Note: the PDK is modified. The flow below ran on ASAP7 with modified .lib files, in which the cells' delays, pin capacitances and power were randomly rescaled. The results are therefore not those of the original ASAP7. The other PDK files (.lef, .gds, wire RC) are unchanged.

## config.mk

```make
export PLATFORM = asap7
export DESIGN_NAME = fetch_unit
export DESIGN_NICKNAME = d
export VERILOG_FILES = /design/src/rtl/fetch_pkg.sv /design/src/rtl/fetch_fifo.sv /design/src/rtl/fetch_unit.sv
export SDC_FILE = /design/constraint.sdc
export NUM_CORES = 1
export LEC_CHECK = 0
export BUFFER_PORTS_ARGS = -buffer_cell BUFx2_ASAP7_75t_R
export CAP_MARGIN = 40
export CORE_ASPECT_RATIO = 1.1
export CORE_MARGIN = 1.5
export CORE_UTILIZATION = 53
export CORNER = TC
export CTS_BUF_LIST = BUFx16f_ASAP7_75t_R
export DETAILED_ROUTE_END_ITERATION = 10
export PLACE_DENSITY = 0.74
export REMOVE_ABC_BUFFERS = 1
export SYNTH_ARGS = -nofsm -noshare
export SYNTH_HDL_FRONTEND = slang
export SYNTH_SLANG_ARGS = --single-unit
export TC_NLDM_LIB_FILES = /design/modified/asap7sc7p5t_AO_RVT_TT_nldm_211120.lib /design/modified/asap7sc7p5t_INVBUF_RVT_TT_nldm_220122.lib /design/modified/asap7sc7p5t_OA_RVT_TT_nldm_211120.lib /design/modified/asap7sc7p5t_SIMPLE_RVT_TT_nldm_211120.lib /design/modified/asap7sc7p5t_SEQ_RVT_TT_nldm_220123.lib
```

## constraint.sdc

```tcl
# times in ps, capacitances in fF
create_clock -name clock -period 1310 [get_ports clock]
set_input_delay 262 -clock clock [delete_from_list [all_inputs] [get_ports clock]]
set_output_delay 262 -clock clock [all_outputs]
set_load 1 [all_outputs]
```

## src/rtl/fetch_pkg.sv

```systemverilog
// Shared constants and entry layout for the instruction fetch front end.
// No logic; no latency.
// No flow control lives here.
package fetch_pkg;

   localparam int INST_W       = 32;
   localparam int FETCH_ADDR_W = 8;

   localparam logic [INST_W-1:0] RISCV_NOP = 32'h00000013;

   // One prefetch buffer entry: the word plus the word address it came from.
   typedef struct packed {
      logic [FETCH_ADDR_W-1:0] pc;
      logic [INST_W-1:0]       inst;
   } fetch_entry_t;

endpackage

```

## src/rtl/fetch_fifo.sv

```systemverilog
// Prefetch buffer: DEPTH-entry circular FIFO with count output and synchronous flush.
// Latency: a pushed entry is visible at the head on the cycle after the push edge.
// Backpressure: a push into a full FIFO is only taken when a pop frees the head the same cycle.
module fetch_fifo
   import fetch_pkg::*;
#(
   parameter  int WIDTH = FETCH_ADDR_W + INST_W,
   parameter  int DEPTH = 4,
   localparam int PTR_W = $clog2(DEPTH),
   localparam int CNT_W = PTR_W + 1
)(
   input  logic             clock,
   input  logic             clear,
   input  logic             flush,
   input  logic             push,
   input  logic [WIDTH-1:0] push_data,
   input  logic             pop,
   output logic [WIDTH-1:0] pop_data,
   output logic [CNT_W-1:0] count,
   output logic             empty
);

   logic [WIDTH-1:0] mem [DEPTH];
   logic [PTR_W-1:0] wr_ptr;
   logic [PTR_W-1:0] rd_ptr;
   logic             full;
   logic             wr_en;
   logic             rd_en;

   assign empty    = (count == '0);
   assign full     = (count == CNT_W'(DEPTH));
   assign pop_data = mem[rd_ptr];

   // Flush overrides both ports; pop on empty is ignored.
   always_comb begin
      wr_en = push & (~full | pop) & ~flush;
      rd_en = pop & ~empty & ~flush;
   end

   // Storage, pointers (wrap naturally since DEPTH is a power of 2) and occupancy.
   always_ff @(posedge clock or posedge clear) begin
      if (clear) begin
         for (int i = 0; i < DEPTH; i++) mem[i] <= '0;
         wr_ptr <= '0;
         rd_ptr <= '0;
         count  <= '0;
      end else if (flush) begin
         wr_ptr <= '0;
         rd_ptr <= '0;
         count  <= '0;
      end else begin
         if (wr_en) begin
            mem[wr_ptr] <= push_data;
            wr_ptr      <= wr_ptr + PTR_W'(1);
         end
         if (rd_en) rd_ptr <= rd_ptr + PTR_W'(1);
         count <= count + CNT_W'(wr_en) - CNT_W'(rd_en);
      end
   end

endmodule

```

## src/rtl/fetch_unit.sv

```systemverilog
// Instruction fetch front end: issues IRAM reads, buffers returned words, hands {inst, pc} to decode.
// Latency: issue N -> inst_valid N+2 (N+1 with FETCH_BYPASS_EN); redirect -> valid 3 cycles (2 with bypass).
// Backpressure: issue only while buffered + in-flight words < DEPTH, so no response is ever dropped.
module fetch_unit
   import fetch_pkg::*;
#(
   parameter int                ADDR_W   = FETCH_ADDR_W,
   parameter int                DEPTH    = 4,
   parameter logic [ADDR_W-1:0] RESET_PC = '0
)(
   input  logic              clock,
   input  logic              clear,
   output logic              imem_req,
   output logic [ADDR_W-1:0] imem_addr,
   input  logic [INST_W-1:0] imem_rdata,
   input  logic              redirect_valid,
   input  logic [ADDR_W-1:0] redirect_pc,
   output logic              inst_valid,
   input  logic              inst_ready,
   output logic [INST_W-1:0] inst_data,
   output logic [ADDR_W-1:0] inst_pc
);

   localparam int CNT_W = $clog2(DEPTH) + 1;

   typedef struct packed {
      logic [ADDR_W-1:0] pc;
      logic [INST_W-1:0] inst;
   } entry_t;

   logic [ADDR_W-1:0] pc;
   logic [ADDR_W-1:0] issued_pc;
   logic              inflight;
   logic              issue;
   logic              resp_live;
   logic              push;
   logic              pop;
   logic              fifo_empty;
   logic [CNT_W-1:0]  fifo_count;
   logic [CNT_W:0]    credits_used;
   entry_t            push_entry;
   entry_t            head_entry;

   assign imem_req  = issue;
   assign imem_addr = pc;

   // Credit check: every slot is reserved at issue time, so a returning word always has a home.
   // A response returning in a redirect cycle is killed here; nothing is issued in that cycle,
   // so the cycle after a redirect never carries a wrong-path word.
   always_comb begin
      credits_used = (CNT_W+1)'(fifo_count) + (CNT_W+1)'(inflight);
      issue        = ~clear & ~redirect_valid & (credits_used < (CNT_W+1)'(DEPTH));
      resp_live    = inflight & ~redirect_valid;
   end

   assign push_entry = '{pc: issued_pc, inst: imem_rdata};

`ifdef FETCH_BYPASS_EN
   logic bypass;

   // Empty buffer: a live response goes straight to decode and is only stored if decode stalls.
   always_comb begin
      bypass     = fifo_empty & resp_live;
      inst_valid = ~fifo_empty | bypass;
      inst_data  = bypass ? imem_rdata : head_entry.inst;
      inst_pc    = bypass ? issued_pc  : head_entry.pc;
      push       = resp_live & ~(bypass & inst_ready);
      pop        = ~fifo_empty & inst_ready;
   end
`else
   // Decode always sees the registered head of the buffer.
   always_comb begin
      inst_valid = ~fifo_empty;
      inst_data  = head_entry.inst;
      inst_pc    = head_entry.pc;
      push       = resp_live;
      pop        = ~fifo_empty & inst_ready;
   end
`endif

   // PC sequencing and tracking of the one outstanding IRAM read.
   always_ff @(posedge clock or posedge clear) begin
      if (clear) begin
         pc        <= RESET_PC;
         issued_pc <= '0;
         inflight  <= 1'b0;
      end else begin
         inflight <= issue;
         if (issue) issued_pc <= pc;
         if (redirect_valid) pc <= redirect_pc;
         else if (issue)     pc <= pc + ADDR_W'(1);
      end
   end

   fetch_fifo #(
      .WIDTH ($bits(entry_t)),
      .DEPTH (DEPTH)
   ) u_fifo (
      .clock     (clock),
      .clear     (clear),
      .flush     (redirect_valid),
      .push      (push),
      .push_data (push_entry),
      .pop       (pop),
      .pop_data  (head_entry),
      .count     (fifo_count),
      .empty     (fifo_empty)
   );

endmodule
```

## asap7_excerpts/config.mk

```make
# From asap7/config.mk (excerpt)
# A value set with ?= is a default, which the design's own settings replace.
export DONT_USE_CELLS          = *x1p*_ASAP7* *xp*_ASAP7*
export DONT_USE_CELLS          += SDF* ICG*
export MIN_ROUTING_LAYER       ?= M2
export MIN_CLK_ROUTING_LAYER   ?= M4
export MAX_ROUTING_LAYER       ?= M7
```

## asap7_excerpts/tech.lef

```lef
# From asap7/lef/asap7_tech_1x_201209.lef (excerpt)
LAYER M1
  TYPE ROUTING ;
  DIRECTION VERTICAL ;
  PITCH 0.036 ;
  WIDTH 0.018 ;
END M1
LAYER M2
  TYPE ROUTING ;
  DIRECTION HORIZONTAL ;
  WIDTH 0.018 ;
  PITCH 0.045 0.036 ;
END M2
LAYER M3
  TYPE ROUTING ;
  DIRECTION VERTICAL ;
  PITCH 0.036 ;
  WIDTH 0.018 ;
END M3
LAYER M4
  TYPE ROUTING ;
  DIRECTION HORIZONTAL ;
  PITCH 0.048 ;
  WIDTH 0.024 ;
END M4
LAYER M5
  TYPE ROUTING ;
  DIRECTION VERTICAL ;
  PITCH 0.048 ;
  WIDTH 0.024 ;
END M5
LAYER M6
  TYPE ROUTING ;
  DIRECTION HORIZONTAL ;
  PITCH 0.064 ;
  WIDTH 0.032 ;
END M6
LAYER M7
  TYPE ROUTING ;
  DIRECTION VERTICAL ;
  PITCH 0.064 ;
  WIDTH 0.032 ;
  TYPE ROUTING ;
  DIRECTION VERTICAL ;
END M7
# From asap7/lef/asap7sc7p5t_28_R_1x_220121a.lef (excerpt)
SITE asap7sc7p5t
  CLASS CORE ;
  SIZE 0.054 BY 0.270 ;
END asap7sc7p5t
```

## asap7_excerpts/setRC.tcl

```tcl
# From asap7/setRC.tcl (excerpt)
# kohm/um and fF/um, for estimates until the routed wires are extracted.
set_layer_rc -layer M2 -resistance 4.62311E-02 -capacitance 1.84542E-01
set_layer_rc -layer M3 -resistance 3.63251E-02 -capacitance 1.53955E-01
set_layer_rc -layer M4 -resistance 2.03083E-02 -capacitance 1.89434E-01
set_layer_rc -layer M5 -resistance 1.93005E-02 -capacitance 1.71593E-01
set_layer_rc -layer M6 -resistance 1.18619E-02 -capacitance 1.76146E-01
set_layer_rc -layer M7 -resistance 1.25311E-02 -capacitance 1.47030E-01
set_wire_rc -signal -resistance 3.23151E-02 -capacitance 1.73323E-01
set_wire_rc -clock -resistance 5.13971E-02 -capacitance 1.44549E-01
```

## asap7_excerpts/modified/cells.lib

```liberty
/* modified .lib: these are not the original PDK's values */
/* An excerpt, not the whole library; the values are the modified ones that the flow read. It holds,
   for a selection of cell families, the type with the most total area after synthesis (run 1). Some
   cells of the worst setup path after synthesis (run 1) are included. Some of that path's arcs have
   their delay table, with only the index points near the path's slews and loads. The other tables
   are samples, cut to their first index points. All files have the units and conditions of the
   first. Everything else is left out. */
/* /design/modified/asap7sc7p5t_AO_RVT_TT_nldm_211120.lib (modified) */
library (asap7sc7p5t_AO_RVT_TT_nldm_211120) {
  delay_model : table_lookup;
  capacitive_load_unit (1,ff);
  leakage_power_unit : "1pW";
  time_unit : "1ps";
  voltage_unit : "1V";
  nom_voltage : 0.7;
  lu_table_template (delay_template_7x7_x1) {
    variable_1 : input_net_transition;
    variable_2 : total_output_net_capacitance;
  }
  cell (AO21x1_ASAP7_75t_R) {
    area : 0.08748;
    leakage_power () {
      value : 71.5865;
    }
    pin (Y) {
      direction : output;
      function : "(A1 * A2) + (B)";
      timing () {
        related_pin : "A1";
        timing_sense : positive_unate;
        timing_type : combinational;
        cell_rise (delay_template_7x7_x1) {
          index_1 ("5, 10");
          index_2 ("0.72, 1.44");
          values ( \
            "15.6505, 18.7223", \
            "16.6904, 19.7607" \
          );
        }
      }
    }
    pin (A1) {
      direction : input;
      capacitance : 0.478181;
    }
    pin (A2) {
      direction : input;
      capacitance : 0.490217;
    }
    pin (B) {
      direction : input;
      capacitance : 0.490834;
    }
  }
}
/* /design/modified/asap7sc7p5t_INVBUF_RVT_TT_nldm_220122.lib (modified) */
library (asap7sc7p5t_INVBUF_RVT_TT_nldm_211120) {
  lu_table_template (delay_template_7x7_x1) {
    variable_1 : input_net_transition;
    variable_2 : total_output_net_capacitance;
  }
  cell (BUFx2_ASAP7_75t_R) {
    area : 0.0729;
    leakage_power () {
      value : 87.3126;
    }
    pin (Y) {
      direction : output;
      function : "A";
      timing () {
        related_pin : "A";
        timing_sense : positive_unate;
        timing_type : combinational;
        cell_rise (delay_template_7x7_x1) {
          index_1 ("40, 80");
          index_2 ("2.88, 5.76");
          values ( \
            "31.3504, 37.4941", \
            "38.8729, 45.0612" \
          );
        }
      }
    }
    pin (A) {
      direction : input;
      capacitance : 0.443452;
    }
  }
  cell (INVx1_ASAP7_75t_R) {
    area : 0.04374;
    leakage_power () {
      value : 27.1142;
    }
    pin (Y) {
      direction : output;
      function : "!A";
      timing () {
        related_pin : "A";
        timing_sense : negative_unate;
        timing_type : combinational;
        cell_rise (delay_template_7x7_x1) {
          index_1 ("5, 10");
          index_2 ("23.04, 46.08");
          values ( \
            "135.021, 263.894", \
            "137.419, 266.287" \
          );
        }
      }
    }
    pin (A) {
      direction : input;
      capacitance : 0.489743;
    }
  }
}
/* /design/modified/asap7sc7p5t_OA_RVT_TT_nldm_211120.lib (modified) */
library (asap7sc7p5t_OA_RVT_TT_nldm_211120) {
  lu_table_template (delay_template_7x7_x1) {
    variable_1 : input_net_transition;
    variable_2 : total_output_net_capacitance;
  }
  power_lut_template (power_template_7x7_x1) {
    variable_1 : input_transition_time;
    variable_2 : total_output_net_capacitance;
  }
  cell (OA21x2_ASAP7_75t_R) {
    area : 0.10206;
    leakage_power () {
      value : 129.81;
    }
    pin (Y) {
      direction : output;
      function : "(A1 * B) + (A2 * B)";
      internal_power () {
        related_pin : "B";
        when : "(!A1 * A2)";
        rise_power (power_template_7x7_x1) {
          index_1 ("5, 10, 20");
          index_2 ("1.44, 2.88, 5.76");
          values ( \
            "0.21454, 0.224908, 0.235426", \
            "0.209966, 0.220021, 0.230809", \
            "0.204798, 0.209452, 0.221169" \
          );
        }
      }
    }
    pin (A1) {
      direction : input;
      capacitance : 0.504762;
    }
    pin (A2) {
      direction : input;
      capacitance : 0.532251;
    }
    pin (B) {
      direction : input;
      capacitance : 0.521115;
    }
  }
  cell (OAI21x1_ASAP7_75t_R) {
    area : 0.11664;
    pin (Y) {
      direction : output;
      function : "(!A1 * !A2) + (!B)";
      timing () {
        related_pin : "A1";
        timing_sense : negative_unate;
        timing_type : combinational;
        cell_fall (delay_template_7x7_x1) {
          index_1 ("10, 20");
          index_2 ("0.72, 1.44");
          values ( \
            "12.4706, 15.5484", \
            "14.8549, 18.4563" \
          );
        }
      }
    }
    pin (A1) {
      direction : input;
      capacitance : 1.01228;
    }
    pin (A2) {
      direction : input;
      capacitance : 0.866772;
    }
    pin (B) {
      direction : input;
      capacitance : 1.13813;
    }
  }
}
/* /design/modified/asap7sc7p5t_SIMPLE_RVT_TT_nldm_211120.lib (modified) */
library (asap7sc7p5t_SIMPLE_RVT_TT_nldm_211120) {
  lu_table_template (delay_template_7x7_x1) {
    variable_1 : input_net_transition;
    variable_2 : total_output_net_capacitance;
  }
  power_lut_template (power_template_7x7_x1) {
    variable_1 : input_transition_time;
    variable_2 : total_output_net_capacitance;
  }
  cell (AND3x1_ASAP7_75t_R) {
    area : 0.08748;
    leakage_power () {
      value : 89.6764;
    }
    pin (Y) {
      direction : output;
      function : "(A * B * C)";
      timing () {
        related_pin : "B";
        timing_sense : positive_unate;
        timing_type : combinational;
        cell_rise (delay_template_7x7_x1) {
          index_1 ("20, 40, 80, 160, 320");
          index_2 ("0.72, 1.44");
          values ( \
            "32.6888, 37.2987", \
            "37.5172, 42.2851", \
            "44.7552, 49.5551", \
            "54.6509, 59.7059", \
            "68.4644, 74.057" \
          );
        }
      }
    }
    pin (A) {
      direction : input;
      capacitance : 0.513087;
    }
    pin (B) {
      direction : input;
      capacitance : 0.481123;
    }
    pin (C) {
      direction : input;
      capacitance : 0.480492;
    }
  }
  cell (FAx1_ASAP7_75t_R) {
    area : 0.20412;
    leakage_power () {
      value : 127.313;
    }
    pin (CON) {
      direction : output;
      function : "(!A * !B) + (!A * !CI) + (!B * !CI)";
      timing () {
        related_pin : "A";
        timing_sense : negative_unate;
        timing_type : combinational;
        cell_rise (delay_template_7x7_x1) {
          index_1 ("5, 10");
          index_2 ("0.72, 1.44, 2.88");
          values ( \
            "30.8926, 39.9548, 57.9801", \
            "33.4658, 42.6145, 60.6178" \
          );
        }
      }
    }
    pin (SN) {
      direction : output;
      function : "(A * B * !CI) + (A * !B * CI) + (!A * B * CI) + (!A * !B * !CI)";
    }
    pin (A) {
      direction : input;
      capacitance : 2.00966;
    }
    pin (B) {
      direction : input;
      capacitance : 2.19638;
    }
    pin (CI) {
      direction : input;
      capacitance : 1.64391;
    }
  }
  cell (NAND2x1_ASAP7_75t_R) {
    area : 0.08748;
    leakage_power () {
      value : 93.9726;
    }
    pin (Y) {
      direction : output;
      function : "(!A) + (!B)";
      timing () {
        related_pin : "A";
        timing_sense : negative_unate;
        timing_type : combinational;
        cell_rise (delay_template_7x7_x1) {
          index_1 ("5, 10");
          index_2 ("0.72, 1.44");
          values ( \
            "9.44316, 12.1406", \
            "11.0042, 13.7901" \
          );
        }
      }
      internal_power () {
        related_pin : "B";
        rise_power (power_template_7x7_x1) {
          index_1 ("5, 10");
          index_2 ("0.72, 1.44, 2.88");
          values ( \
            "0.12991, 0.135077, 0.139263", \
            "0.124799, 0.128848, 0.133531" \
          );
        }
      }
    }
    pin (A) {
      direction : input;
      capacitance : 0.960478;
    }
    pin (B) {
      direction : input;
      capacitance : 0.960621;
    }
  }
  cell (NOR2x1_ASAP7_75t_R) {
    area : 0.08748;
    leakage_power () {
      value : 46.7758;
    }
    pin (Y) {
      direction : output;
      function : "(!A * !B)";
      timing () {
        related_pin : "A";
        timing_sense : negative_unate;
        timing_type : combinational;
        cell_rise (delay_template_7x7_x1) {
          index_1 ("5, 10");
          index_2 ("0.72, 1.44, 2.88");
          values ( \
            "10.1608, 13.2324, 19.2834", \
            "11.8069, 14.9027, 20.9853" \
          );
        }
      }
    }
    pin (A) {
      direction : input;
      capacitance : 0.951292;
    }
    pin (B) {
      direction : input;
      capacitance : 0.966321;
    }
  }
  cell (OR2x2_ASAP7_75t_R) {
    area : 0.08748;
    leakage_power () {
      value : 78.0967;
    }
    pin (Y) {
      direction : output;
      function : "(A) + (B)";
      timing () {
        related_pin : "A";
        timing_sense : positive_unate;
        timing_type : combinational;
        cell_rise (delay_template_7x7_x1) {
          index_1 ("5, 10, 20");
          index_2 ("1.44, 2.88, 5.76");
          values ( \
            "32.147, 38.0087, 48.4947", \
            "35.2122, 41.1016, 51.5924", \
            "41.0629, 46.8764, 57.3629" \
          );
        }
      }
    }
    pin (A) {
      direction : input;
      capacitance : 0.461112;
    }
    pin (B) {
      direction : input;
      capacitance : 0.473895;
    }
  }
  cell (TIEHIx1_ASAP7_75t_R) {
    area : 0.04374;
    leakage_power () {
      value : 0.771613;
    }
    pin (H) {
      direction : output;
      function : "1";
    }
  }
  cell (XNOR2x2_ASAP7_75t_R) {
    area : 0.16038;
    leakage_power () {
      value : 134.826;
    }
    pin (Y) {
      direction : output;
      function : "(A * B) + (!A * !B)";
      timing () {
        related_pin : "A";
        timing_sense : positive_unate;
        timing_type : combinational;
        when : "B";
        cell_rise (delay_template_7x7_x1) {
          index_1 ("5, 10, 20");
          index_2 ("1.44, 2.88");
          values ( \
            "25.2488, 29.5099", \
            "26.5801, 30.8406", \
            "29.1722, 33.4186" \
          );
        }
      }
    }
    pin (A) {
      direction : input;
      capacitance : 0.914296;
    }
    pin (B) {
      direction : input;
      capacitance : 0.883927;
    }
  }
}
/* /design/modified/asap7sc7p5t_SEQ_RVT_TT_nldm_220123.lib (modified) */
library (asap7sc7p5t_SEQ_RVT_TT_nldm_220123) {
  lu_table_template (delay_template_7x7) {
    variable_1 : input_net_transition;
    variable_2 : total_output_net_capacitance;
  }
  power_lut_template (passive_power_template_7x1) {
    variable_1 : input_transition_time;
  }
  cell (DFFASRHQNx1_ASAP7_75t_R) {
    area : 0.37908;
    leakage_power () {
      value : 184.675;
    }
    pin (QN) {
      direction : output;
      function : "IQN";
      timing () {
        related_pin : "CLK";
        timing_sense : non_unate;
        timing_type : rising_edge;
        cell_rise (delay_template_7x7) {
          index_1 ("5, 10, 20");
          index_2 ("0.72, 1.44, 2.88");
          values ( \
            "46.1574, 50.8253, 58.5014", \
            "47.7096, 52.376, 60.0574", \
            "50.7295, 55.4115, 63.0845" \
          );
        }
      }
    }
    pin (CLK) {
      direction : input;
      capacitance : 0.402722;
      internal_power () {
        when : "(!D * !RESETN * !SETN * !QN)";
        rise_power (passive_power_template_7x1) {
          index_1 ("5, 10, 20");
          values ( \
            "0.320417, 0.31693, 0.311074" \
          );
        }
      }
    }
    pin (D) {
      direction : input;
      capacitance : 0.488661;
    }
    pin (RESETN) {
      direction : input;
      capacitance : 0.643617;
    }
    pin (SETN) {
      direction : input;
      capacitance : 0.939122;
    }
    ff (IQN,IQNN) {
      clear : "!SETN";
      clocked_on : "CLK";
      next_state : "!D";
      preset : "!RESETN";
    }
  }
}
```

# results with the modified .lib
# Yosys cells after proc, flatten, opt, wreduce, memory -nomap -nowiden
# Cells that the tools add are included.
[op_classes]
n_lt_le_gt_ge = 4
add_sub_neg = 6
muxes = 13
n_eq_ne = 1
n_bitwise = 15
reduce_logical = 6
[ops]
columns = ["operator", "count"]
rows = [
  ["$bwmux W160", 1],
  ["$mux W40", 3],
  ["$bmux W40 S2", 1],
  ["$demux W40 S2", 1],
  ["$mux W8", 2],
  ["$add A8 B1 Y8 const B", 1],
  ["$and A1 B1 Y1", 8],
  ["$mux W2", 4],
  ["$ge A3 B3 Y1 const B", 2],
  ["$not A2 Y3", 2],
  ["$reduce_bool A2 Y1", 3],
  ["$add A2 B1 Y2 const B", 2],
  ["$add A3 B1 Y4", 1],
  ["$lt A4 B3 Y1 const B", 1],
  ["$not A1 Y1", 4],
  ["$add A3 B1 Y3", 1],
  ["$eq A3 B3 Y1 const B", 1],
  ["$logic_not A3 Y1", 1],
  ["$lt A3 B1 Y1 const B", 1],
  ["$mux W3", 1],
  ["$sub A3 B1 Y3", 1],
  ["$reduce_and A2 Y1", 1],
  ["$logic_and A1 B1 Y1", 1],
  ["$or A1 B1 Y1", 1],
]
[totals]
output_inout_bits = 50
input_bits = 44
ff_bits = 184
wordCells = 55

# Logic depth before layout (Yosys ltp)
# Gate-level depths: netlist (run 1).
[depth]
word_depth = 9
depth_mapped = 9
ltp_nobuf = 8

# Modules after synthesis
# From an unflattened synthesis (run 1), not the netlist that was laid out.
[unflattened]
cells_unflattened = 1092
area_unflattened_um2 = 148.249
[by_module_without_submodules]
columns = ["mod", "cells_each", "seq_area_each_um2", "area_per_inst_um2", "instances"]
rows = [
  ["fetch_fifo", 989, 63.306, 134.588, 1],
  ["fetch_unit", 103, 6.444, 13.661, 1],
]

# Worst setup path before layout (run 1)
# No wires, ideal clock.
[synth_path]
path_type = "input port to flip-flop"
startpoint = "input port clear"
endpoint = "register pc[7] (netlist: imem_addr[7])"
path_slack_ps = 120.4
arrival_ps = 1182.3
stages = 5
t_required_ps = 1302.6
path_buffers = 1
cell_sequence = "INVx1 -> AND3x1 -> BUFx2 -> AND3x1 -> OAI21x1"
[synth_via]
elab_chain_cells = 4
[synth_lines]
columns = ["item", "line_no", "rtl"]
rows = [
  ["start: declaration", "fetch_unit.sv:12", "input logic clear,"],
  ["$not A1 Y1", "fetch_unit.sv:52", "issue = ~clear & ~redirect_valid & (credits_used < (CNT_W+1)'(DEPTH));"],
  ["$and A1 B1 Y1 (2 in a row)", "fetch_unit.sv:52", ""],
  ["$reduce_bool A2 Y1 (no line)", "n/a", ""],
  ["end signal: assignment", "fetch_unit.sv:90", "if (redirect_valid) pc <= redirect_pc;"],
  ["end signal: assignment", "fetch_unit.sv:91", "else if (issue) pc <= pc + ADDR_W'(1);"],
  ["end: declaration", "fetch_unit.sv:31", "logic [ADDR_W-1:0] pc;"],
]
# No other way between the ends.
# A chain may end at the register's enable or synchronous reset.

# Final worst setup path (run 1)
[layout_path]
startpoint = "register u_fifo.rd_ptr[0]"
endpoint = "output port inst_data[5]"
[layout_via]
elab_chain_cells = 4
[layout_lines]
columns = ["item", "line_no", "rtl"]
rows = [
  ["start: declaration", "fetch_fifo.sv:25", "logic [PTR_W-1:0] rd_ptr;"],
  ["start signal: assignment", "fetch_fifo.sv:56", "if (rd_en) rd_ptr <= rd_ptr + PTR_W'(1);"],
  ["$not A2 Y3 (implied by the code)", "fetch_fifo.sv:32", "assign pop_data = mem[rd_ptr];"],
  ["$bmux W40 S2", "fetch_fifo.sv:32", ""],
  ["$mux W40 (implied by the code) (2 in a row)", "fetch_fifo.sv:32", ""],
  ["end: declaration", "fetch_unit.sv:20", "output logic [INST_W-1:0] inst_data,"],
]
# No other way between the ends. The select of a mux whose other input is x is not followed.

# Cells and area after synthesis (run 1), for the excerpt's cell types
[synth_cell_usage]
columns = ["lib_cell", "count", "total_area_um2"]
rows = [
  ["DFFASRHQNx1", 184, 69.751],
  ["OA21x2", 170, 17.350],
  ["NAND2x1", 150, 13.122],
  ["AO21x1", 113, 9.885],
  ["BUFx2", 76, 5.540],
  ["INVx1", 87, 3.805],
  ["AND3x1", 35, 3.062],
  ["OAI21x1", 9, 1.050],
  ["OR2x2", 12, 1.050],
  ["XNOR2x2", 4, 0.642],
  ["NOR2x1", 6, 0.525],
  ["FAx1", 1, 0.204],
  ["TIEHIx1", 1, 0.044],
  ["types not in the excerpt (18)", 120, 14.420],
  ["total", 968, 140.449],
]

# Slew, load and delay along the worst setup path after synthesis (run 1)
# No wires, ideal clock.
[synth_launch]
path_type = "input port to flip-flop"
input_arrival_ps = 262.0
[synth_path_arcs]
columns = ["lib_cell", "arc", "edge_in_out", "input_transition_ps", "fanout", "load_fF", "arc_delay_ps", "t_out_ps"]
rows = [
  ["INVx1", "A -> Y", "fall -> rise", 0.0, 185, 118.91, 668.9, 930.9],
  ["AND3x1", "B -> Y", "rise -> rise", 1470.3, 1, 0.44, 164.1, 1095.0],
  ["BUFx2", "A -> Y", "rise -> rise", 46.6, 6, 5.09, 37.3, 1132.3],
  ["AND3x1", "B -> Y", "rise -> rise", 27.1, 1, 1.01, 36.3, 1168.6],
  ["OAI21x1", "A1 -> Y", "rise -> fall", 19.8, 1, 0.49, 13.6, 1182.3],
]
[synth_capture]
arrival_ps = 1182.3
t_required_ps = 1302.6
path_slack_ps = 120.4

# results with the modified .lib
==> out/results.ini, run 1 <==
[synth]
yosysTopAreaCellShare_pct=49.66
ys_warn_count=1
ys_ff_latch=184
ys_async_sr_fraction_pct=100.0
yosysUniqueCellTypes=31
synth_area_per_cell_um2=0.1451
synthCells=968
synthesis.area_um2=140.4
synthTopCellsByArea=DFFASRHQNx1, OA21x2, NAND2x1
synth_commonest_cells=DFFASRHQNx1, OA21x2, NAND2x1, AO21x1, INVx1
synth_largest_area_cell=DFFASRHQNx1
ys_seq_area_share_pct=49.66
yosysMostFrequentCell=DFFASRHQNx1
synth_ff_type=DFFASRHQNx1

[setup_path]
startpoint=u_fifo.rd_ptr[0]$_DFFE_PP0P_
worst_r2r_path_depth=6
path_max_fanout=40
crit_arrival_ps=478
cp-end-kind=output pin
cp_slowest_cell=INVx3
path_buf_inv=3
crit-reg2reg-capture=u_fifo.mem[42]$_DFFE_PP0P_
r2r_start=u_fifo.count[2]$_DFF_PP0_
critPathMaxStageDelay_ps=115
path_cells=INVx3 -> BUFx3 -> OA21x2 -> AO21x1 -> BUFx2
reg2reg_slack_ps=852
worstSetupPathDepth=5
critPathKind=register to output pin
crit_family=buffers and inverters
startpoint_type=register
cp.required_ps=1048

[global_route]
grt.overflow.total=0
grt_pass1_wl_mm=4.553
grt_use_total_pct=9.277
grt_max_degree=62
grt_pass1_vias=8777

[power]
p_leak_nw=81.17
p_total_mw=0.7869
ir_worst_vdd_v=0.002061
power_density_nw_per_um2=4818

[clocking]
numCtsBuffers=17
clockBufferDepth=2
post_cts_resized=0
cts_num_sinks=184
cts_setup_buffers=0
cts_hold_buffers=0
clk_latency_ps=58
clock_tree.root_cell=BUFx16f
cts_tree=done
cts-htree-levels=4
clk_pin_slew_worst_paths_ps=13

[floorplan]
die_area_um2=371.8
die_w_um=18.52
core-area_um2=259.4
io_pins=94
num_rows=62
die_y_um=20.07
start_util_pct=54.14

[detailed_routing]
dr.pass1.iters=4
finalWirelength_mm=2.829
drt_iter0_drc=288
wl_per_cell_um=2.118
vias=9607
ant_nets=0
vias_per_cell=7.191
drc=0

[cells_and_area]
multiInputGateArea_um2=60.13
fillCellCount=1383
area_growth_pct=16.29
final_layout_size_suffix_gt1_share_pct=32.10
fin_area_um2=163.3
final_core_util_pct=62.95
diodes=0
ff_latch_area_um2=69.75
nNetsFinal=1244

[timing]
period_share_pct=56.48
tightest_slew_ps=216.7
rsz0062_at_grt=false
hold_violations=0
setup_viol=0
fin_setup_tns_ps=0
skew_ps=6.455
min_period_ps=739.8
maxSlewViolCount=0
max-slew-margin-rel_pct=32.27
timing.fmax_mhz=1352

[placed_design]
io_buffers=93
gp_congestion=0.5351
placed_area_um2=155.5
post-dp-hpwl_mm=1.752

[worst_hold_path]
holdPathEnd=u_fifo.mem[116]$_DFFE_PP0P_
min_path_type=register to register
hold_depth=1
worstHoldStart=u_fifo.mem[116]$_DFFE_PP0P_

[outcome]
status=finished, final reports clean

[run]
drv_cap=0

-- power by group --
group	total [mW]	switching (mW)	internal [mW]
Combinational	0.315	0.121	0.195
Sequential	0.315	0.0358	0.280
Clock	0.156	0.0638	0.0924
-- layout by cell type, fill, tap and decap left out --
master        count
DFFASRHQNx1     184
TIEHIx1         184
OA21x2          170
NAND2x1         150
AO21x1          113
BUFx2            93
INVx1            85
OA211x2          45
AOI21x1          39
AND3x1           35
BUFx16f          25
OR2x2            12
BUFx3            11
OAI21x1           9
AND2x2            8
NOR2x1            6
INVx3             5
AO32x1            5
XNOR2x2           4
INVx5             4
OR4x1             3
OR3x1             3
INVx2             3
AO211x2           2
OR5x1             2
CKINVDCx5p33      2
NAND3x1           1
NOR3x2            1
INVx11            1
NOR3x1            1
XNOR2x1           1
AND4x1            1
FAx1              1
INVx6             1
BUFx12f           1
BUFx6f            1
-- per-layer routing --
layer  GRT usage (%)  share of wire (%)  routed length (µm)
M6                 0                  0                   0
M3             18.75                 50                1420
M2             22.25                 37                1055
M5             2.054                2.5                  72
M7                 0                  0                   0
M4             2.364                9.9                 280
-- area by class of cell --
type / instances / area share (%)
flip-flops and latches: 184 / 42.71
clock buffers: 20 / 3.928
well taps: 124 / 2.214
inverters: 89 / 2.544
tie cells: 184 / 4.928
multi-input cells: 612 / 36.81
repair buffers: 111 / 5.972
clock inverters: 12 / 0.8927
-- logic make-up after synthesis --
kind of cell | count (synthesis) | synth area share, %
compound gates | 383 | 27.86
xor+xnor | 5 | 0.5813
fa+ha+maj | 1 | 0.1453
buf+inv | 171 | 7.495
flops | 184 | 49.66
other cells | 1 | 0.03114
simple gates | 223 | 14.22
-- metrics by stage --
stage / instances / hold WS, ps / worst slack (ps)
6_report: 1336 / 48.85 / 570.2
5_1_grt: 1336 / 51.34 / 549.7
4_1_cts: 1336 / 49.67 / 567.7
3_5_place_dp: 1304 / 49.96 / 575.0
3_3_place_gp: 1298 / 49.58 / 549.1
2_1_floorplan: 1069 / 47.87 / 84.32
-- state kept, by name (all words and copies together) (netlist names) --
signal,count
imem_addr,8
inflight,1
issued_pc,8
u_fifo.count,3
u_fifo.mem,160
u_fifo.rd_ptr,2
u_fifo.wr_ptr,2
-- worst max path at each step --
| stage | to | slack (ps) |
|---|---|---|
| finish | inst_data[5] | 570 |
| global route | inst_data[5] | 550 |
| CTS | inst_data[5] | 568 |
| detailed placement | imem_req | 575 |
| global placement | inst_data[31] | 549 |
| floorplan | inst_data[27] | 84 |
Note: power is estimated with default switching activity, not from simulation.
==> run 2, diff against run 1 <==
--- a/config.mk
+++ b/config.mk
@@ -5,6 +5,7 @@
 export SDC_FILE = /design/constraint.sdc
 export NUM_CORES = 1
 export LEC_CHECK = 0
+export ABC_AREA = 1
 export BUFFER_PORTS_ARGS = -buffer_cell BUFx2_ASAP7_75t_R
 export CAP_MARGIN = 40
 export CORE_ASPECT_RATIO = 1.1
@@ -13,7 +14,7 @@
 export CORNER = TC
 export CTS_BUF_LIST = BUFx16f_ASAP7_75t_R
 export DETAILED_ROUTE_END_ITERATION = 10
-export PLACE_DENSITY = 0.74
+export PLACE_DENSITY = 0.77
 export REMOVE_ABC_BUFFERS = 1
 export SYNTH_ARGS = -nofsm -noshare
 export SYNTH_HDL_FRONTEND = slang
==> constraint.sdc (replaced) <==
# times in ps, capacitances in fF
create_clock -name clock -period 670 [get_ports clock]
set_input_delay 134 -clock clock [delete_from_list [all_inputs] [get_ports clock]]
set_output_delay 134 -clock clock [all_outputs]
set_load 1 [all_outputs]
# results with the modified .lib
==> run 2 against run 1 <==
Compared with the run above: sequential share of layout area rose by 1.0 points; worst hold slack improved by 0.22 ps; power grew 110%; combinational power up 100%; highest routed layer unchanged; clock skew fell by 0.42 ps.
==> out/results.ini, run 2 <==
[setup_path]
cp.required_ps=536  ; -512 ps
path_max_fanout=23  ; -43%
crit_arrival_ps=333  ; -144 ps
reg2reg_slack_ps=286  ; -566 ps
cp-end-kind=output pin
critPathKind=primary input to output pin
crit-reg2reg-capture=u_fifo.mem[85]$_DFFE_PP0P_
r2r_start=u_fifo.count[1]$_DFF_PP0_
startpoint_type=primary input
worst_r2r_path_depth=9  ; +3

[cells_and_area]
fillCellCount=1350  ; -2.4%
finalNonFillerCells=1278  ; -4.3%
mostFrequentLayoutCells=DFFASRHQNx1, TIEHIx1, AO21x1
fin_area_um2=159.5  ; -2.3%
largest_register=u_fifo.mem
largest_register_ffs=160  ; unchanged
diodes=0  ; unchanged
area_growth_pct=16.99
final_layout_size_suffix_gt1_share_pct=21.11  ; -11 points
nNetsFinal=1188  ; -4.5%

[placed_design]
gp_congestion=0.5369  ; +0.34%
placed_area_um2=152.1  ; -2.2%
place_ws_ps=199.7  ; -375.3 ps
io_buffers=93  ; unchanged
post-dp-hpwl_mm=1.616  ; -7.8%
place_inst=1246  ; -4.4%

[detailed_routing]
wl_per_cell_um=1.929  ; -8.9%
drt_iter0_drc=181  ; -37%
finalWirelength_mm=2.465  ; -13%
ant_nets=0  ; unchanged
vias=8792  ; -8.5%
vias_per_cell=6.879  ; -4.3%
drc=0  ; unchanged
dr.pass1.iters=4  ; unchanged

[run]
drv_cap=0  ; unchanged

[synth]
yosys.area_share.xor_xnor_pct=1.059  ; +0.48 points
yosysMostFrequentCell=DFFASRHQNx1
synthAdderAreaFrac_pct=0.1497  ; +0.0044 points
ys_warn_count=1  ; unchanged
synth_comb_area_leader=compound AO/OA/AOI/OAI gates
ys_seq_area_share_pct=51.15  ; +1.5 points
synth_simple_gate_area_share_pct=17.35  ; +3.1 points
synth_compound_area_share_pct=25.41  ; -2.5 points
synth_area_per_cell_um2=0.1512  ; +4.2%
synthCells=902  ; -6.8%
synth_commonest_cells=DFFASRHQNx1, AO21x1, NAND2x1, NOR2x1, AOI21x1
yosysTopAreaCellShare_pct=51.15  ; +1.5 points
synth_largest_area_cell=DFFASRHQNx1
ys_ff_latch=184  ; unchanged
synthesis.area_um2=136.4  ; -2.9%
ys_async_sr_fraction_pct=100.0  ; unchanged
synthTopCellsByArea=DFFASRHQNx1, AO21x1, NAND2x1
synth_ff_type=DFFASRHQNx1
yosysUniqueCellTypes=23  ; -26%

[worst_hold_path]
holdPathEnd=u_fifo.mem[109]$_DFFE_PP0P_
hold_depth=1  ; unchanged
min_path_type=register to register
worstHoldStart=u_fifo.mem[109]$_DFFE_PP0P_

[clocking]
post_cts_resized=0  ; unchanged
cts_tree=done
clockBufferDepth=2  ; unchanged
cts_num_sinks=184  ; unchanged
clk_latency_ps=58  ; about the same
clk_pin_slew_worst_paths_ps=11  ; -2 ps
cts_setup_buffers=0  ; unchanged
cts_hold_buffers=0  ; unchanged
numCtsBuffers=17  ; unchanged
cts-htree-levels=4  ; unchanged
clock_tree.root_cell=BUFx16f

[timing]
tightest_slew_ps=227.9  ; +11.14 ps
max-slew-margin-rel_pct=28.79  ; -3.5 points
timing.fmax_mhz=2139
setup_viol=0  ; unchanged
hold_violations=0  ; unchanged
worst_slack_ps=202.5  ; -367.7 ps
rsz0062_at_grt=false
period_share_pct=69.77
skew_ps=6.038  ; -0.4173 ps
min_period_ps=467.5
timing.hold.ws_ps=49.07  ; +0.2170 ps
maxSlewViolCount=0  ; unchanged

[global_route]
grt.overflow.total=0  ; unchanged
grt_use_total_pct=8.395  ; -0.88 points
top_usage_layer=M2
grt_pass1_wl_mm=4.090  ; -10%
grt_pass1_vias=8342  ; -5.0%
grt_use_m4_pct=2.214  ; -0.15 points
grt_util_m2_pct=19.30  ; -3.0 points
grt_max_degree=82  ; +32%
use_m3_pct=17.37  ; -1.4 points

[floorplan]
io_pins=94  ; unchanged
die_y_um=19.82  ; -1.3%
start_util_pct=54.37  ; +0.23 points
die_w_um=18.29  ; -1.2%
core-area_um2=250.8  ; -3.3%
die_area_um2=362.6  ; -2.5%
num_rows=61  ; -1.6%

[power]
p_total_mw=1.632  ; +110%
power_density_nw_per_um2=10230  ; +110%
p_leak_nw=77.40  ; -4.6%
ir_worst_vdd_v=0.004149  ; +100%

[outcome]
status=finished, final reports clean

run 2: cell types whose count changed in the layout (fill, tap and decap cells not counted), moves of 6 or more:
cell / before / now
AND3x1: 35 / 2
AO21x1: 113 / 169
AOI21x1: 39 / 86
BUFx3: 11 / 5
BUFx6f: 1 / 8
INVx1: 85 / 22
INVx3: 5 / 11
NAND2x1: 150 / 144
NOR2x1: 6 / 100
OA211x2: 45 / 0
OA21x2: 170 / 82
OR2x2: 12 / 0
XOR2x2: 0 / 8
run 2: metrics by stage:
step | util [%] | setup TNS [ps]
final | 63.60 | 0
after global routing | 63.60 | 0
after CTS | 63.60 | 0
after detailed placement | 60.63 | 0
after global placement | 60.24 | 0
after floorplan | - | -21462
run 2: worst max-delay path, cell delays in order:
cell,delay [ps]
BUFx2,39
NOR3x1,34
NAND2x1,14
BUFx3,42
INVx1,38
BUFx2,31
run 2: worst max-delay path by stage:
stage	to	start	slack, ps	cells past startpoint
6_report	imem_req	redirect_valid	203	6
3_3_place_gp	imem_req	redirect_valid	201	6
3_5_place_dp	u_fifo.mem[85]$_DFFE_PP0P_	redirect_valid	200	8
2_1_floorplan	inst_data[27]	u_fifo.rd_ptr[0]$_DFFE_PP0P_	-102	4
4_1_cts	imem_req	redirect_valid	200	6
5_1_grt	imem_req	redirect_valid	190	6
run 2: cell families after synthesis:
kind of cell,Yosys count
other cells,1
buf+inv,98
simple gates,261
flops,184
compound gates,348
fa+ha+maj,1
xor+xnor,9
run 2: area by class of cell:
class	count	area, µm²	area share (%)
tie	184	8.048	5.045
clock inverter	13	1.371	0.8592
sequential	184	69.75	43.73
tap	122	3.558	2.230
clock buffer	19	6.094	3.820
timing repair buffer	109	9.346	5.859
inverter	28	1.400	0.8774
multi-input combinational	619	59.95	37.58
run 2: power by group:
group / leakage (nW) / switching [mW] / total, mW / internal [mW]
Clock: 6.95 / 0.123 / 0.296 / 0.173
Sequential: 22.9 / 0.0873 / 0.699 / 0.612
Combinational: 47.6 / 0.277 / 0.637 / 0.360
run 2: per-layer routing:
metal	up-vias	routed length (µm)
M2	4978	915
M5	0	78
M7	-	0
M3	472	1247
M6	0	0
M4	61	224
M1	3281	-
==> run 3, diff against run 2 <==
==> constraint.sdc (replaced) <==
# times in ps, capacitances in fF
create_clock -name clock -period 426 [get_ports clock]
set_input_delay 85.2 -clock clock [delete_from_list [all_inputs] [get_ports clock]]
set_output_delay 85.2 -clock clock [all_outputs]
set_load 1 [all_outputs]
# results with the modified .lib
==> run 3 against run 2 <==
Compared with the run above: final area is 0.25% higher; worst hold slack lost 1.9 ps; setup slack got worse by 160 ps; clock power rose by 57%; largest power group unchanged; sequential power is 57% higher; die area is the same; sequential share of layout area fell by 0.11 points; first-iteration DRC count up 30%; global-route usage is 0.060 points higher.
==> out/results.ini, run 3 (synthesis results as in run 2) <==
[power]
power_density_nw_per_um2=16020  ; +57%
swShare_pct=30.02  ; +0.16 points
p_sw_mw=0.7691  ; +58%
p_int_mw=1.793  ; +57%
ir_worst_vdd_v=0.006200  ; +49%
p_comb_share_pct=39.0  ; about the same
p_clk_share_pct=18.1  ; about the same
p_seq_share_pct=42.9  ; about the same
p_leak_nw=77.88  ; +0.62%

[cells_and_area]
area_growth_pct=17.28
final_core_util_pct=63.76  ; +0.16 points
ff_latch_area_um2=69.75  ; unchanged
mostFrequentLayoutCells=DFFASRHQNx1, TIEHIx1, AO21x1
largest_register_ffs=160  ; unchanged
fillCellCount=1346  ; -0.30%
largest_register=u_fifo.mem
multiInputGateArea_um2=59.95  ; unchanged
nNetsFinal=1195  ; +0.59%
finalNonFillerCells=1284  ; +0.47%
diodes=0  ; unchanged
final_layout_size_suffix_gt1_share_pct=21.51  ; +0.41 points

[setup_path]
r2r_start=u_fifo.count[1]$_DFF_PP0_
path_max_fanout=26  ; +13%
worst_r2r_path_depth=9  ; unchanged
path_cells=INVx3 -> BUFx3 -> AO21x1 -> AO21x1 -> NAND2x1 -> BUFx2
crit-reg2reg-capture=u_fifo.mem[116]$_DFFE_PP0P_
crit_arrival_ps=301  ; -33 ps
critPathMaxStageDelay_ps=56  ; +14 ps
cp-end-kind=output pin
worstSetupPathDepth=6  ; unchanged
crit_end=inst_pc[7]
cp_common_cell=AO21x1
startpoint_type=register
path_buf_inv=3  ; -1
crit_family=buffers and inverters
reg2reg_slack_ps=82  ; -204 ps
startpoint=u_fifo.rd_ptr[0]$_DFFE_PP0P_
critPathKind=register to output pin
cp_slowest_cell=DFFASRHQNx1
cp.required_ps=341  ; -195 ps

[run]
drv_cap=0  ; unchanged

[timing]
timing.hold.ws_ps=47.14  ; -1.924 ps
hold_violations=0  ; unchanged
max-slew-margin-rel_pct=49.66  ; +21 points
worst_slack_ps=40.13  ; -162.4 ps
period_share_pct=90.58
timing.fmax_mhz=2592
skew_ps=6.841  ; +0.8027 ps
rsz0062_at_grt=false
maxSlewViolCount=0  ; unchanged
min_period_ps=385.9
setup_viol=0  ; unchanged
tightest_slew_ps=161.1  ; -66.81 ps

[global_route]
grt_use_total_pct=8.456  ; +0.060 points
grt.overflow.total=0  ; unchanged
grt_pass1_vias=8221  ; -1.5%
grt_pass1_wl_mm=4.103  ; +0.32%
grt_max_degree=76  ; -7.3%

[clocking]
clk_latency_ps=59  ; about the same
post_cts_resized=0  ; unchanged
cts_tree=done
cts_num_sinks=184  ; unchanged
cts-htree-levels=4  ; unchanged
clockBufferDepth=2  ; unchanged
clock_tree.root_cell=BUFx16f
cts_setup_buffers=0  ; unchanged
cts_hold_buffers=0  ; unchanged
numCtsBuffers=17  ; unchanged
clk_pin_slew_worst_paths_ps=14  ; +3 ps

[detailed_routing]
dr.pass1.iters=4  ; unchanged
vias_per_cell=6.897  ; +0.26%
drt_iter0_drc=235  ; +30%
vias=8856  ; +0.73%
finalWirelength_mm=2.483  ; +0.73%
drc=0  ; unchanged
ant_nets=0  ; unchanged
wl_per_cell_um=1.934  ; +0.26%

[floorplan]
die_w_um=18.29  ; unchanged
start_util_pct=54.37  ; unchanged
num_rows=61  ; unchanged
core-area_um2=250.8  ; unchanged
io_pins=94  ; unchanged
die_y_um=19.82  ; unchanged
die_area_um2=362.6  ; unchanged

[placed_design]
post-dp-hpwl_mm=1.627  ; +0.71%
gp_congestion=0.5367  ; about the same
place_inst=1253  ; +0.56%
io_buffers=93  ; unchanged
place_ws_ps=62.57  ; -137.1 ps

[worst_hold_path]
min_path_type=primary input to async pin

[outcome]
status=finished, final reports clean

[run 3: cell types whose count changed in the layout (fill, tap and decap cells not counted), sizes merged]
cell and change:
INV -1, BUF +7
[run 3: power groups by stage]
| stage | registers (mW) | clock network, mW | logic [mW] |
|---|---|---|---|
| final | 1.10 | 0.465 | 0.998 |
| after global routing | 1.11 | 0.484 | 1.06 |
| after CTS | 1.10 | 0.468 | 1.01 |
| after detailed placement | 1.11 | 0 | 1.01 |
| after global placement | 1.11 | 0 | 0.992 |
| after floorplan | 1.13 | 0 | 0.765 |
[run 3: how the worst min path moves through the flow]
| stage | startpoint | to | slack (ps) | cells past startpoint |
|---|---|---|---|---|
| floorplan | u_fifo.mem[0]$_DFFE_PP0P_ | u_fifo.mem[0]$_DFFE_PP0P_ | 48 | 1 |
| global placement | u_fifo.mem[16]$_DFFE_PP0P_ | u_fifo.mem[16]$_DFFE_PP0P_ | 49 | 1 |
| detailed placement | u_fifo.mem[82]$_DFFE_PP0P_ | u_fifo.mem[82]$_DFFE_PP0P_ | 50 | 1 |
| CTS | clear | inflight$_DFF_PP0_ | 46 | 2 |
| global route | redirect_pc[6] | imem_addr[6]$_DFFE_PP0P_ | 47 | 3 |
| finish | clear | imem_addr[0]$_DFFE_PP0P_ | 47 | 2 |
[run 3: layer usage]
metal | track usage, % | part of all wire, % | wire [µm]
M2 | 20.15 | 37 | 931
M3 | 16.98 | 50 | 1249
M4 | 2.309 | 9.3 | 231
M5 | 2.048 | 2.9 | 71
M6 | 0 | 0 | 0
M7 | 0 | 0 | 0
[run 3: layout make-up]
cell class                 instances  area share (%)
sequential                       184           43.62
multi-input combinational        619           37.49
timing repair buffer             116           6.118
tie                              184           5.033
clock buffer                      19           3.811
tap                              122           2.225
inverter                          28          0.8753
clock inverter                    12          0.8297
[run 3: through the flow]
step	instance area, µm²	TNS, ps	power, mW
6_report	159.9	0	2.562
5_1_grt	159.9	0	2.651
4_1_cts	159.9	0	2.576
3_5_place_dp	152.5	0	2.115
3_3_place_gp	152.2	0	2.099
2_1_floorplan	139.1	-69434	1.890
